<file path="config.mk">
export PLATFORM = asap7
export DESIGN_NAME = drm_uip_stream_mux
export DESIGN_NICKNAME = d
export VERILOG_FILES = /design/src/rtl/drm_bridge_pkg.sv /design/src/rtl/drm_sync_fifo.sv /design/src/rtl/drm_uip_stream_mux.sv
export SDC_FILE = /design/constraint.sdc
export NUM_CORES = 1
export LEC_CHECK = 0
export BUFFER_PORTS_ARGS = -buffer_cell BUFx3_ASAP7_75t_R
export CORE_MARGIN = 1
export CORE_UTILIZATION = 50
export CORNER = BC
export CTS_CLUSTER_DIAMETER = 40
export DETAILED_ROUTE_END_ITERATION = 8
export GPL_TIMING_DRIVEN = 0
export HOLD_SLACK_MARGIN = 12.0
export PLACE_DENSITY_LB_ADDON = 0.15
export SETUP_SLACK_MARGIN = 30.0
export SLEW_MARGIN = 20
export SYNTH_ARGS = -nofsm -noshare
export SYNTH_HDL_FRONTEND = slang
export SYNTH_SLANG_ARGS = --single-unit
</file>
<file path="constraint.sdc">
# times in ps, capacitances in fF
create_clock -name drm_aclk -period 351 [get_ports drm_aclk]
set_input_delay 17.55 -clock drm_aclk [delete_from_list [all_inputs] [get_ports drm_aclk]]
set_output_delay 17.55 -clock drm_aclk [all_outputs]
set_load 1 [all_outputs]
</file>
<file path="src/rtl/drm_bridge_pkg.sv">
// Shared field positions and response record for the DRM stream bridge.
package drm_bridge_pkg;

    localparam int IN_DAT     = 0;
    localparam int IN_WE      = 1;
    localparam int IN_ADR_LSB = 2;
    localparam int IN_CYC     = 4;
    localparam int IN_CS      = 5;
    localparam int IN_CH_LSB  = 8;

    typedef struct packed {
        logic [15:0] intr_map;
        logic [7:0]  ch;
        logic        ch_err;
        logic        ack;
        logic        intr;
        logic        sta;
        logic        dat;
    } resp_t;

    // Outbound word: [31:16] intr map, [15:8] ch, [7:5] zero, [4] ch_err, [3:0] ack/intr/sta/dat
    function automatic logic [31:0] pack_resp(input resp_t r);
        return {r.intr_map, r.ch, 3'b000, r.ch_err, r.ack, r.intr, r.sta, r.dat};
    endfunction

endpackage

</file>
<file path="src/rtl/drm_sync_fifo.sv">
// Single-clock FIFO with wrap-bit pointers and a registered show-ahead head word.
module drm_sync_fifo #(
    parameter int WIDTH = 8,
    parameter int DEPTH = 8
) (
    input  logic                     clk,
    input  logic                     rst_n,
    input  logic                     push,
    input  logic                     pop,
    input  logic [WIDTH-1:0]         wr_data,
    output logic                     full,
    output logic                     empty,
    output logic [$clog2(DEPTH):0]   count,
    output logic [WIDTH-1:0]         rd_data
);

    localparam int AW = $clog2(DEPTH);

    logic [AW:0]      wr_ptr_q, wr_ptr_d;
    logic [AW:0]      rd_ptr_q, rd_ptr_d;
    logic [WIDTH-1:0] rd_data_q, rd_data_d;
    logic [WIDTH-1:0] mem_q [DEPTH];
    logic             do_push, do_pop;

    always_comb begin
        empty    = (wr_ptr_q == rd_ptr_q);
        full     = (wr_ptr_q[AW] != rd_ptr_q[AW]) && (wr_ptr_q[AW-1:0] == rd_ptr_q[AW-1:0]);
        count    = wr_ptr_q - rd_ptr_q;
        do_pop   = pop && !empty;
        do_push  = push && (!full || do_pop);
        wr_ptr_d = wr_ptr_q + {{AW{1'b0}}, do_push};
        rd_ptr_d = rd_ptr_q + {{AW{1'b0}}, do_pop};
        // The next head is the word being written when it lands exactly at the new read pointer.
        if (do_push && (wr_ptr_q == rd_ptr_d)) begin
            rd_data_d = wr_data;
        end else begin
            rd_data_d = mem_q[rd_ptr_d[AW-1:0]];
        end
        rd_data = rd_data_q;
    end

    always_ff @(posedge clk or negedge rst_n) begin
        if (!rst_n) begin
            wr_ptr_q  <= '0;
            rd_ptr_q  <= '0;
            rd_data_q <= '0;
        end else begin
            wr_ptr_q  <= wr_ptr_d;
            rd_ptr_q  <= rd_ptr_d;
            rd_data_q <= rd_data_d;
        end
    end

    always_ff @(posedge clk) begin
        if (do_push) begin
            mem_q[wr_ptr_q[AW-1:0]] <= wr_data;
        end
    end

endmodule

</file>
<file path="src/rtl/drm_uip_stream_mux.sv">
// DRM controller stream pair to NUM_CH activator bus-slave ports, with a
// two-stage strobe/response pipeline, response FIFO and outbound stall watchdog.
module drm_uip_stream_mux
    import drm_bridge_pkg::*;
#(
    parameter int NUM_CH     = 4,
    parameter int FIFO_DEPTH = 8,
    parameter int TIMEOUT    = 1024
) (
    input  logic                          drm_aclk,
    input  logic                          drm_arstn,
    output logic                          drm_to_uip_tready,
    input  logic                          drm_to_uip_tvalid,
    input  logic [31:0]                   drm_to_uip_tdata,
    input  logic                          uip_to_drm_tready,
    output logic                          uip_to_drm_tvalid,
    output logic [31:0]                   uip_to_drm_tdata,
    output logic [NUM_CH-1:0]             act_cs,
    output logic                          act_cyc,
    output logic                          act_we,
    output logic                          act_dat,
    output logic [1:0]                    act_adr,
    input  logic [NUM_CH-1:0]             act_ack,
    input  logic [NUM_CH-1:0]             act_sta,
    input  logic [NUM_CH-1:0]             act_intr,
    input  logic [NUM_CH-1:0]             act_odat,
    output logic [$clog2(FIFO_DEPTH):0]   fifo_level,
    output logic                          ch_err,
    output logic                          stall_err
);

    localparam int CH_W = (NUM_CH > 1) ? $clog2(NUM_CH) : 1;
    localparam int LW   = $clog2(FIFO_DEPTH) + 1;
    localparam int SW   = $clog2(TIMEOUT + 1);
    localparam logic [7:0]    NUM_CH_B  = 8'(NUM_CH);
    localparam logic [LW:0]   DEPTH_B   = (LW + 1)'(FIFO_DEPTH);
    localparam logic [SW-1:0] STALL_MAX = SW'(TIMEOUT);

    logic              rdy_en_q, rdy_en_d;
    logic              s0_vld_q, s0_vld_d;
    logic [15:0]       s0_word_q, s0_word_d;
    logic              s1_vld_q, s1_vld_d;
    logic [7:0]        s1_ch_q, s1_ch_d;
    logic [NUM_CH-1:0] act_cs_q, act_cs_d;
    logic              act_cyc_q, act_cyc_d;
    logic [1:0]        act_adr_q, act_adr_d;
    logic              act_we_q, act_we_d;
    logic              act_dat_q, act_dat_d;
    logic              ch_err_q, ch_err_d;
    logic [SW-1:0]     stall_cnt_q, stall_cnt_d;
    logic              stall_err_q, stall_err_d;

    logic              acc, in_bad, s0_bad, s1_bad;
    logic [LW:0]       occ;
    logic              fifo_pop, fifo_empty, fifo_full;
    resp_t             resp, head;
    logic              unused_bits;

    drm_sync_fifo #(
        .WIDTH ($bits(resp_t)),
        .DEPTH (FIFO_DEPTH)
    ) u_fifo (
        .clk     (drm_aclk),
        .rst_n   (drm_arstn),
        .push    (s1_vld_q),
        .pop     (fifo_pop),
        .wr_data (resp),
        .full    (fifo_full),
        .empty   (fifo_empty),
        .count   (fifo_level),
        .rd_data (head)
    );

    always_comb begin
        // Words still in the pipeline are counted so the FIFO can never overflow.
        occ = {1'b0, fifo_level} + {{LW{1'b0}}, s0_vld_q} + {{LW{1'b0}}, s1_vld_q};
        drm_to_uip_tready = rdy_en_q && (occ < DEPTH_B);
        acc    = drm_to_uip_tvalid && drm_to_uip_tready;
        in_bad = drm_to_uip_tdata[IN_CH_LSB +: 8] >= NUM_CH_B;
        s0_bad = s0_word_q[IN_CH_LSB +: 8] >= NUM_CH_B;
        s1_bad = s1_ch_q >= NUM_CH_B;

        rdy_en_d  = 1'b1;
        s0_vld_d  = acc;
        s0_word_d = acc ? drm_to_uip_tdata[15:0] : s0_word_q;
        s1_vld_d  = s0_vld_q;
        s1_ch_d   = s0_vld_q ? s0_word_q[IN_CH_LSB +: 8] : s1_ch_q;

        act_cs_d  = '0;
        act_cyc_d = 1'b0;
        act_adr_d = act_adr_q;
        act_we_d  = act_we_q;
        act_dat_d = act_dat_q;
        if (s0_vld_q) begin
            act_cyc_d = s0_word_q[IN_CYC];
            act_adr_d = s0_word_q[IN_ADR_LSB +: 2];
            act_we_d  = s0_word_q[IN_WE];
            act_dat_d = s0_word_q[IN_DAT];
            if (s0_word_q[IN_CS] && !s0_bad) begin
                act_cs_d[s0_word_q[IN_CH_LSB +: CH_W]] = 1'b1;
            end
        end

        resp          = '0;
        resp.intr_map = 16'(act_intr);
        resp.ch       = s1_ch_q;
        resp.ch_err   = s1_bad;
        resp.intr     = |act_intr;
        if (!s1_bad) begin
            resp.ack = act_ack[s1_ch_q[CH_W-1:0]];
            resp.sta = act_sta[s1_ch_q[CH_W-1:0]];
            resp.dat = act_odat[s1_ch_q[CH_W-1:0]];
        end

        uip_to_drm_tvalid = !fifo_empty;
        uip_to_drm_tdata  = pack_resp(head);
        fifo_pop          = uip_to_drm_tready && uip_to_drm_tvalid;

        stall_cnt_d = stall_cnt_q;
        if (!uip_to_drm_tvalid || fifo_pop) begin
            stall_cnt_d = '0;
        end else if (stall_cnt_q != STALL_MAX) begin
            stall_cnt_d = stall_cnt_q + 1'b1;
        end
        stall_err_d = stall_err_q | (stall_cnt_d == STALL_MAX);
        ch_err_d    = ch_err_q | (acc && in_bad);

        act_cs    = act_cs_q;
        act_cyc   = act_cyc_q;
        act_adr   = act_adr_q;
        act_we    = act_we_q;
        act_dat   = act_dat_q;
        ch_err    = ch_err_q;
        stall_err = stall_err_q;

        unused_bits = ^{drm_to_uip_tdata[31:16], s0_word_q[7:6], fifo_full};
    end

    always_ff @(posedge drm_aclk or negedge drm_arstn) begin
        if (!drm_arstn) begin
            rdy_en_q    <= 1'b0;
            s0_vld_q    <= 1'b0;
            s0_word_q   <= '0;
            s1_vld_q    <= 1'b0;
            s1_ch_q     <= '0;
            act_cs_q    <= '0;
            act_cyc_q   <= 1'b0;
            act_adr_q   <= '0;
            act_we_q    <= 1'b0;
            act_dat_q   <= 1'b0;
            ch_err_q    <= 1'b0;
            stall_cnt_q <= '0;
            stall_err_q <= 1'b0;
        end else begin
            rdy_en_q    <= rdy_en_d;
            s0_vld_q    <= s0_vld_d;
            s0_word_q   <= s0_word_d;
            s1_vld_q    <= s1_vld_d;
            s1_ch_q     <= s1_ch_d;
            act_cs_q    <= act_cs_d;
            act_cyc_q   <= act_cyc_d;
            act_adr_q   <= act_adr_d;
            act_we_q    <= act_we_d;
            act_dat_q   <= act_dat_d;
            ch_err_q    <= ch_err_d;
            stall_cnt_q <= stall_cnt_d;
            stall_err_q <= stall_err_d;
        end
    end

endmodule

</file>
==> results.json, run 1 <==
{
  "drc_errors": 0,
  "wl_m2_um": 1550,
  "p_int_mw": 3.76,
  "drv_cap": 0,
  "io_pins": 101,
  "fin_crit_ps": 318,
  "clkSlewWorstSetupHoldPaths_ps": 14,
  "coreArea_um2": 321,
  "avgSynthCellArea_um2": 0.130,
  "final_nets": 1613,
  "worstHoldPathCells": 5,
  "pwr_density_cell_mw_per_mm2": 30400,
  "finalInstanceArea_um2": 195,
  "yosysWarnings": 1,
  "overflow": 0,
  "drt_iter0_markers": 302,
  "drv_slew": 0,
  "crit_slowest_cell": "DFFASRHQNx1",
  "die_area_um2": 403,
  "grt_pass1_wl_um": 6270,
  "seq_power_share": 0.314,
  "power.switching_mw": 2.15,
  "tns_ps": 0,
  "cts_tree": "done",
  "numPortBuffers": 62,
  "placed_area_um2": 176,
  "worstPathArrival_ps": 376,
  "worst_setup_path_end_kind": "flop",
  "num_rows": 66,
  "r2r-start": "u_fifo.rd_ptr_q[0]",
  "h-tree-depth": 1,
  "synth_top_area_cell": "DFFHQNx1",
  "vias": 13000,
  "synth_cell_types": 41,
  "hp-class": "input port to flop",
  "critPathKind": "flop to flop",
  "grt_pass1_vias": 11500,
  "cts-buffers-inserted": 26,
  "hold_start": "act_sta[2]",
  "wl_m4_um": 436,
  "worstPathRequired_ps": 408,
  "crit_path_frequent_cell": "BUFx6f",
  "reg2reg_slack_ps": 33,
  "place_congestion": 0.655,
  "netlist_area_um2": 163,
  "seq_area_frac_synth": 0.410,
  "rr_endpoint": "u_fifo.rd_data[14]",
  "wl_per_cell_um": 2.48,
  "setup_viol": 0,
  "crit_chain": "BUFx6f > BUFx3 > XNOR2x1 > AND4x1 > BUFx6f > INVx3 > BUFx6f > NAND2x2 > AND3x2 > BUFx3 > AO33x2 > OA31x2",
  "async_reset_ff_frac": 0.346,
  "dp_hpwl_um": 2950,
  "synthCells": 1254,
  "track_usage": 0.124,
  "drtPass1Iterations": 4,
  "slowest_delay_ps": 42,
  "p_total_mw": 5.91,
  "multi_input_area_um2": 81.7,
  "rsz0062_at_grt": "true",
  "ant_nets": 0,
  "layout_setup_ws_ps": 33.0,
  "yosys-top-cells-area": "DFFHQNx1 (24%), DFFASRHQNx1 (17%), OA21x2 (7.0%)",
  "r2r_cells": 12,
  "cp_max_fo": 10,
  "cts_buffer_depth": 3,
  "wl_um": 4240,
  "min_to": "u_fifo.mem_q[0][1]",
  "n_antenna_cell": 0,
  "clock_sinks": 208,
  "start_util": 0.508,
  "dieWidth_um": 20.1,
  "drive_gt1_frac": 0.419,
  "power_frac_comb": 0.531,
  "ys_ff_latch": 208,
  "hold_viol": 0,
  "cts_root_buf": "BUFx4",
  "ir_drop_uv": 6860,
  "utilization": 0.606,
  "leakage_nw": 120,
  "wl_m3_um": 2100,
  "area_growth_pct": 19.3,
  "vias_per_cell": 7.62,
  "post-route-period-util": 0.906,
  "power.share.clock": 0.154,
  "cp-start-kind": "flop",
  "filler_cell_count": 1729,
  "skew_ps": 5.62,
  "status": "finished clean",
  "register_area_um2": 67.0,
  "tightest_slew_ps": 70.8,
  "pre_cts_ws_ps": 9.25,
  "synth_flop_cell": "DFFHQNx1",
  "synth_top_area_frac": 0.243,
  "chipHeight_um": 20.1,
  "p_sw_frac": 0.364,
  "max_freq_ghz": 3.14,
  "clk_latency_ps": 75,
  "maxSlewHeadroom": 0.779,
  "grt_max_degree": 73
}
[per-stage QoR]
| stage | std cells | hold slack, ps |
|---|---|---|
| floorplan | 1340 | 0.647 |
| global placement | 1534 | 31.5 |
| detailed placement | 1534 | 31.7 |
| CTS | 1697 | 12.1 |
| global route | 1711 | 12.8 |
| finish | 1711 | 16.9 |
[kinds of logic after synthesis]
kind of cell | synth area share
AND/OR/NAND/NOR | 0.262
AO/OA/AOI/OAI | 0.220
buffers and inverters | 0.0899
flip-flops | 0.410
XOR/XNOR | 0.0139
adder cells (fa/ha/maj) | 0.00330
other | 0.000535
[power by group through the flow]
stage          clock [mW]  combinational, mW  sequential, mW
2_1_floorplan           0               2.51            1.85
3_3_place_gp            0               2.97            1.88
3_5_place_dp            0               2.98            1.88
4_1_cts             0.916               3.09            1.86
5_1_grt             0.945               3.24            1.88
6_report            0.913               3.14            1.86
[cell usage after synthesis, types with 3 or more instances]
cell type / n
DFFHQNx1: 136
INVx1: 123
NAND2x1: 114
OA21x2: 112
AND2x2: 107
BUFx2: 107
OR3x1: 102
DFFASRHQNx1: 72
AND4x1: 66
AO21x1: 65
AOI21x1: 58
NOR2x1: 43
AO33x2: 34
AND3x1: 18
OA31x2: 17
AOI22x1: 12
OR2x2: 9
BUFx3: 7
XNOR2x2: 7
XOR2x2: 5
BUFx6f: 4
OA211x2: 4
NOR3x1: 3
OAI21x1: 3
OR4x1: 3
[cells in the final DEF, fill, tap and decap left out, drive strengths merged, types with 3 or more instances in the layout]
cell       synthesis  routed
AO33              34      34
NAND2            115     115
OAI21              3       3
TIEHI              1      73
OR3              102     102
OA31              17      17
DFFHQN           136     136
NOR2              44      44
AND2             107     107
AND4              66      66
OA21             112     112
INV              124     127
DFFASRHQN         72      72
AND3              20      20
AOI21             58      58
OR4                3       3
XNOR2              9       9
TIELO              1      15
AOI22             12      12
BUF              120     356
AO21              65      65
XOR2               5       5
OA211              4       4
OR2                9       9
NOR3               3       3
[metal layers]
| metal | GRT usage | vias to the layer above | share of wire |
|---|---|---|---|
| M1 | - | 4777 | - |
| M5 | 0.0277 | 2 | 0.034 |
| M6 | 0 | 2 | 0 |
| M3 | 0.260 | 938 | 0.50 |
| M7 | 0.00208 | - | 0.0019 |
| M4 | 0.0229 | 152 | 0.10 |
| M2 | 0.288 | 7174 | 0.36 |
[critical path, delay by kind of cell (launching register included)]
family,cells,cell delay [ps]
xor+xnor,1,24
flops,1,42
buf+inv,6,102
simple gates,3,74
compound gates,2,49
[worst max-delay path by stage]
stage,from,endpoint,slack (ps),depth (start not counted)
after global routing,u_fifo.rd_ptr_q[0],drm_to_uip_tready,21,11
after floorplan,u_fifo.rd_ptr_q[0],s0_word_q[8],39,14
final,u_fifo.rd_ptr_q[0],u_fifo.rd_data[14],33,12
after detailed placement,u_fifo.rd_ptr_q[0],s0_word_q[15],9,14
after CTS,u_fifo.rd_ptr_q[0],drm_to_uip_tready,34,11
after global placement,u_fifo.rd_ptr_q[0],s0_word_q[8],9,14
[final cells by class]
cell class,count,area share
plain buffers,120,0.0492
well taps,132,0.0198
tie cells,88,0.0198
flip-flops and latches,208,0.344
repair buffers,191,0.0795
clock buffers,45,0.0394
multi-input cells,800,0.419
clock inverters,3,0.00112
inverters,124,0.0284
[timing repair]
item	4_1_cts	5_1_grt
hold buffers	110	6
pin swaps	1	1
setup endpoints to repair	18	16
resized for setup	11	5
setup buffers	5	6
hold endpoints to repair	131	43
[sequential cells by signal (all words and copies together) (netlist names)]
name / count
s0_vld_q: 1
rdy_en_q: 1
act_we: 1
act_cs: 4
u_fifo.wr_ptr_q: 4
s1_ch_q: 8
act_dat: 1
s0_word_q: 14
u_fifo.mem_q: 136
ch_err: 1
act_adr: 2
s1_vld_q: 1
stall_err: 1
u_fifo.rd_data: 17
act_cyc: 1
stall_cnt_q: 11
u_fifo.rd_ptr_q: 4
Power figures use the tool's default switching activity.
==> run 2, diff against run 1 <==
--- a/config.mk
+++ b/config.mk
@@ -6,8 +6,10 @@
 export NUM_CORES = 1
 export LEC_CHECK = 0
 export BUFFER_PORTS_ARGS = -buffer_cell BUFx3_ASAP7_75t_R
+export CELL_PAD_IN_SITES_DETAIL_PLACEMENT = 1
+export CELL_PAD_IN_SITES_GLOBAL_PLACEMENT = 2
 export CORE_MARGIN = 1
-export CORE_UTILIZATION = 50
+export CORE_UTILIZATION = 40
 export CORNER = BC
 export CTS_CLUSTER_DIAMETER = 40
 export DETAILED_ROUTE_END_ITERATION = 8
==> results.json, run 2 (synthesis results as in run 1) <==
{
  "coreArea_um2": 402,
  "numPortBuffers": 62,
  "vias_per_cell": 7.52,
  "fin_crit_ps": 318,
  "crit_chain": "BUFx6f > BUFx3 > XNOR2x1 > AND4x1 > BUFx6f > OA21x2 > BUFx2 > BUFx2 > OR3x1 > AO33x2 > OA31x2",
  "chipHeight_um": 22.2,
  "drt_iter0_markers": 263,
  "clock_sinks": 208,
  "placed_area_um2": 177,
  "worstPathRequired_ps": 408,
  "io_pins": 101,
  "grt_pass1_wl_um": 7070,
  "n_antenna_cell": 0,
  "pwr_density_cell_mw_per_mm2": 30100,
  "final_nets": 1607,
  "drv_cap": 0,
  "track_usage": 0.119,
  "cp_max_fo": 10,
  "slowest_delay_ps": 42,
  "final_cell_mix": "BUFx2 (218), DFFHQNx1 (136), INVx1 (124)",
  "max_freq_ghz": 3.14,
  "area_growth_pct": 18.4,
  "drtPass1Iterations": 4,
  "place_congestion": 0.575,
  "largest_register_ffs": 136,
  "cts_tree": "done",
  "grt_pass1_vias": 11900,
  "overflow": 0,
  "ant_nets": 0,
  "critical-path-top-delay-family": "buffers and inverters",
  "hp-class": "input port to flop",
  "critPathKind": "flop to flop",
  "clk_latency_ps": 74,
  "cts_buffer_depth": 3,
  "crit_slowest_cell": "DFFASRHQNx1",
  "cts-buffers-inserted": 27,
  "start_util": 0.406,
  "dieWidth_um": 22.2,
  "leakage_nw": 118,
  "worst_setup_path_end_kind": "flop",
  "dp_hpwl_um": 3350,
  "die_area_um2": 493,
  "maxSlewHeadroom": 0.579,
  "vias": 12900,
  "filler_cell_count": 2773,
  "wl_per_cell_um": 2.84,
  "drive_gt1_frac": 0.416,
  "drc_errors": 0,
  "cp_num_buf_inv": 5,
  "worstPathArrival_ps": 375,
  "setup_viol": 0,
  "clkSlewWorstSetupHoldPaths_ps": 12,
  "finalInstanceArea_um2": 193,
  "ir_drop_uv": 5780,
  "tns_ps": 0,
  "post-route-period-util": 0.906,
  "wl_um": 4880,
  "cts_root_buf": "BUFx4",
  "grt_max_degree": 38,
  "rsz0062_at_grt": "true",
  "skew_ps": 5.79,
  "hold_viol": 0,
  "utilization": 0.481,
  "drv_slew": 0,
  "h-tree-depth": 1,
  "status": "finished clean",
  "tightest_slew_ps": 135,
  "final_common_cell": "BUFx2",
  "num_rows": 74,
  "cp-start-kind": "flop"
}
[run 2: cell type report]
cell class | count | area [µm²] | share of cell area
multi-input combinational | 800 | 81.7 | 0.423
sequential | 208 | 67.0 | 0.346
clock inverter | 2 | 0.0875 | 0.000452
tap | 148 | 4.32 | 0.0223
timing repair buffer | 184 | 14.6 | 0.0754
tie | 88 | 3.85 | 0.0199
buffer | 120 | 9.59 | 0.0496
inverter | 124 | 5.53 | 0.0286
clock buffer | 47 | 6.75 | 0.0349
[run 2: path summary, 6_finish.rpt]
| path | startpoint | to | slack [ps] | cells past startpoint |
|---|---|---|---|---|
| worst min-delay path | act_intr[0] | u_fifo.mem_q[4][13] | 15 | 5 |
| worst min register to register | s0_word_q[4] | act_cyc | 43 | 1 |
| worst max register to register | u_fifo.rd_ptr_q[0] | u_fifo.rd_data[2] | 33 | 11 |
| worst max-delay path | u_fifo.rd_ptr_q[0] | u_fifo.rd_data[2] | 33 | 11 |
| min in group asynchronous | drm_arstn | u_fifo.rd_data[9] | 21 | 7 |
| max in group asynchronous | drm_arstn | u_fifo.rd_data[6] | 251 | 8 |
[run 2: stage by stage]
stage | hold WS (ps) | setup WS, ps | cells | power [mW]
final | 14.5 | 32.9 | 1721 | 5.83
after global routing | 12.3 | 20.0 | 1721 | 6.00
after CTS | 12.1 | 28.5 | 1716 | 5.81
after detailed placement | 31.9 | 1.90 | 1550 | 4.91
after global placement | 31.5 | 2.52 | 1550 | 4.90
after floorplan | 0.647 | 39.1 | 1340 | 4.36
[run 2: worst min-delay path, cell delays in order]
cell and delay (ps):
BUFx2 10, BUFx2 12, BUFx2 15, BUFx2 23, AO21x1 20
[run 2: timing repair]
action / 4_1_cts / 5_1_grt
setup buffers: 6 / 5
setup endpoints to repair: 18 / 15
hold buffers: 111 / 0
pin swaps: 1 / 1
hold endpoints to repair: 133 / 0
[run 2: routing by layer]
layer / vias to the layer above / GRT usage / routed length, µm / part of all wire
M5: 0 / 0.0242 / 141 / 0.029
M7: - / 0 / 0 / 0
M6: 0 / 0 / 0 / 0
M3: 686 / 0.257 / 2460 / 0.50
M1: 4765 / - / - / -
M4: 111 / 0.0214 / 355 / 0.073
M2: 7381 / 0.272 / 1930 / 0.39
[run 2: where the power goes]
part,leakage [nW],internal (mW),switching (mW)
Sequential,28.9,1.56,0.300
Clock,5.63,0.471,0.340
Combinational,83.5,1.61,1.54
Total,118,3.65,2.18
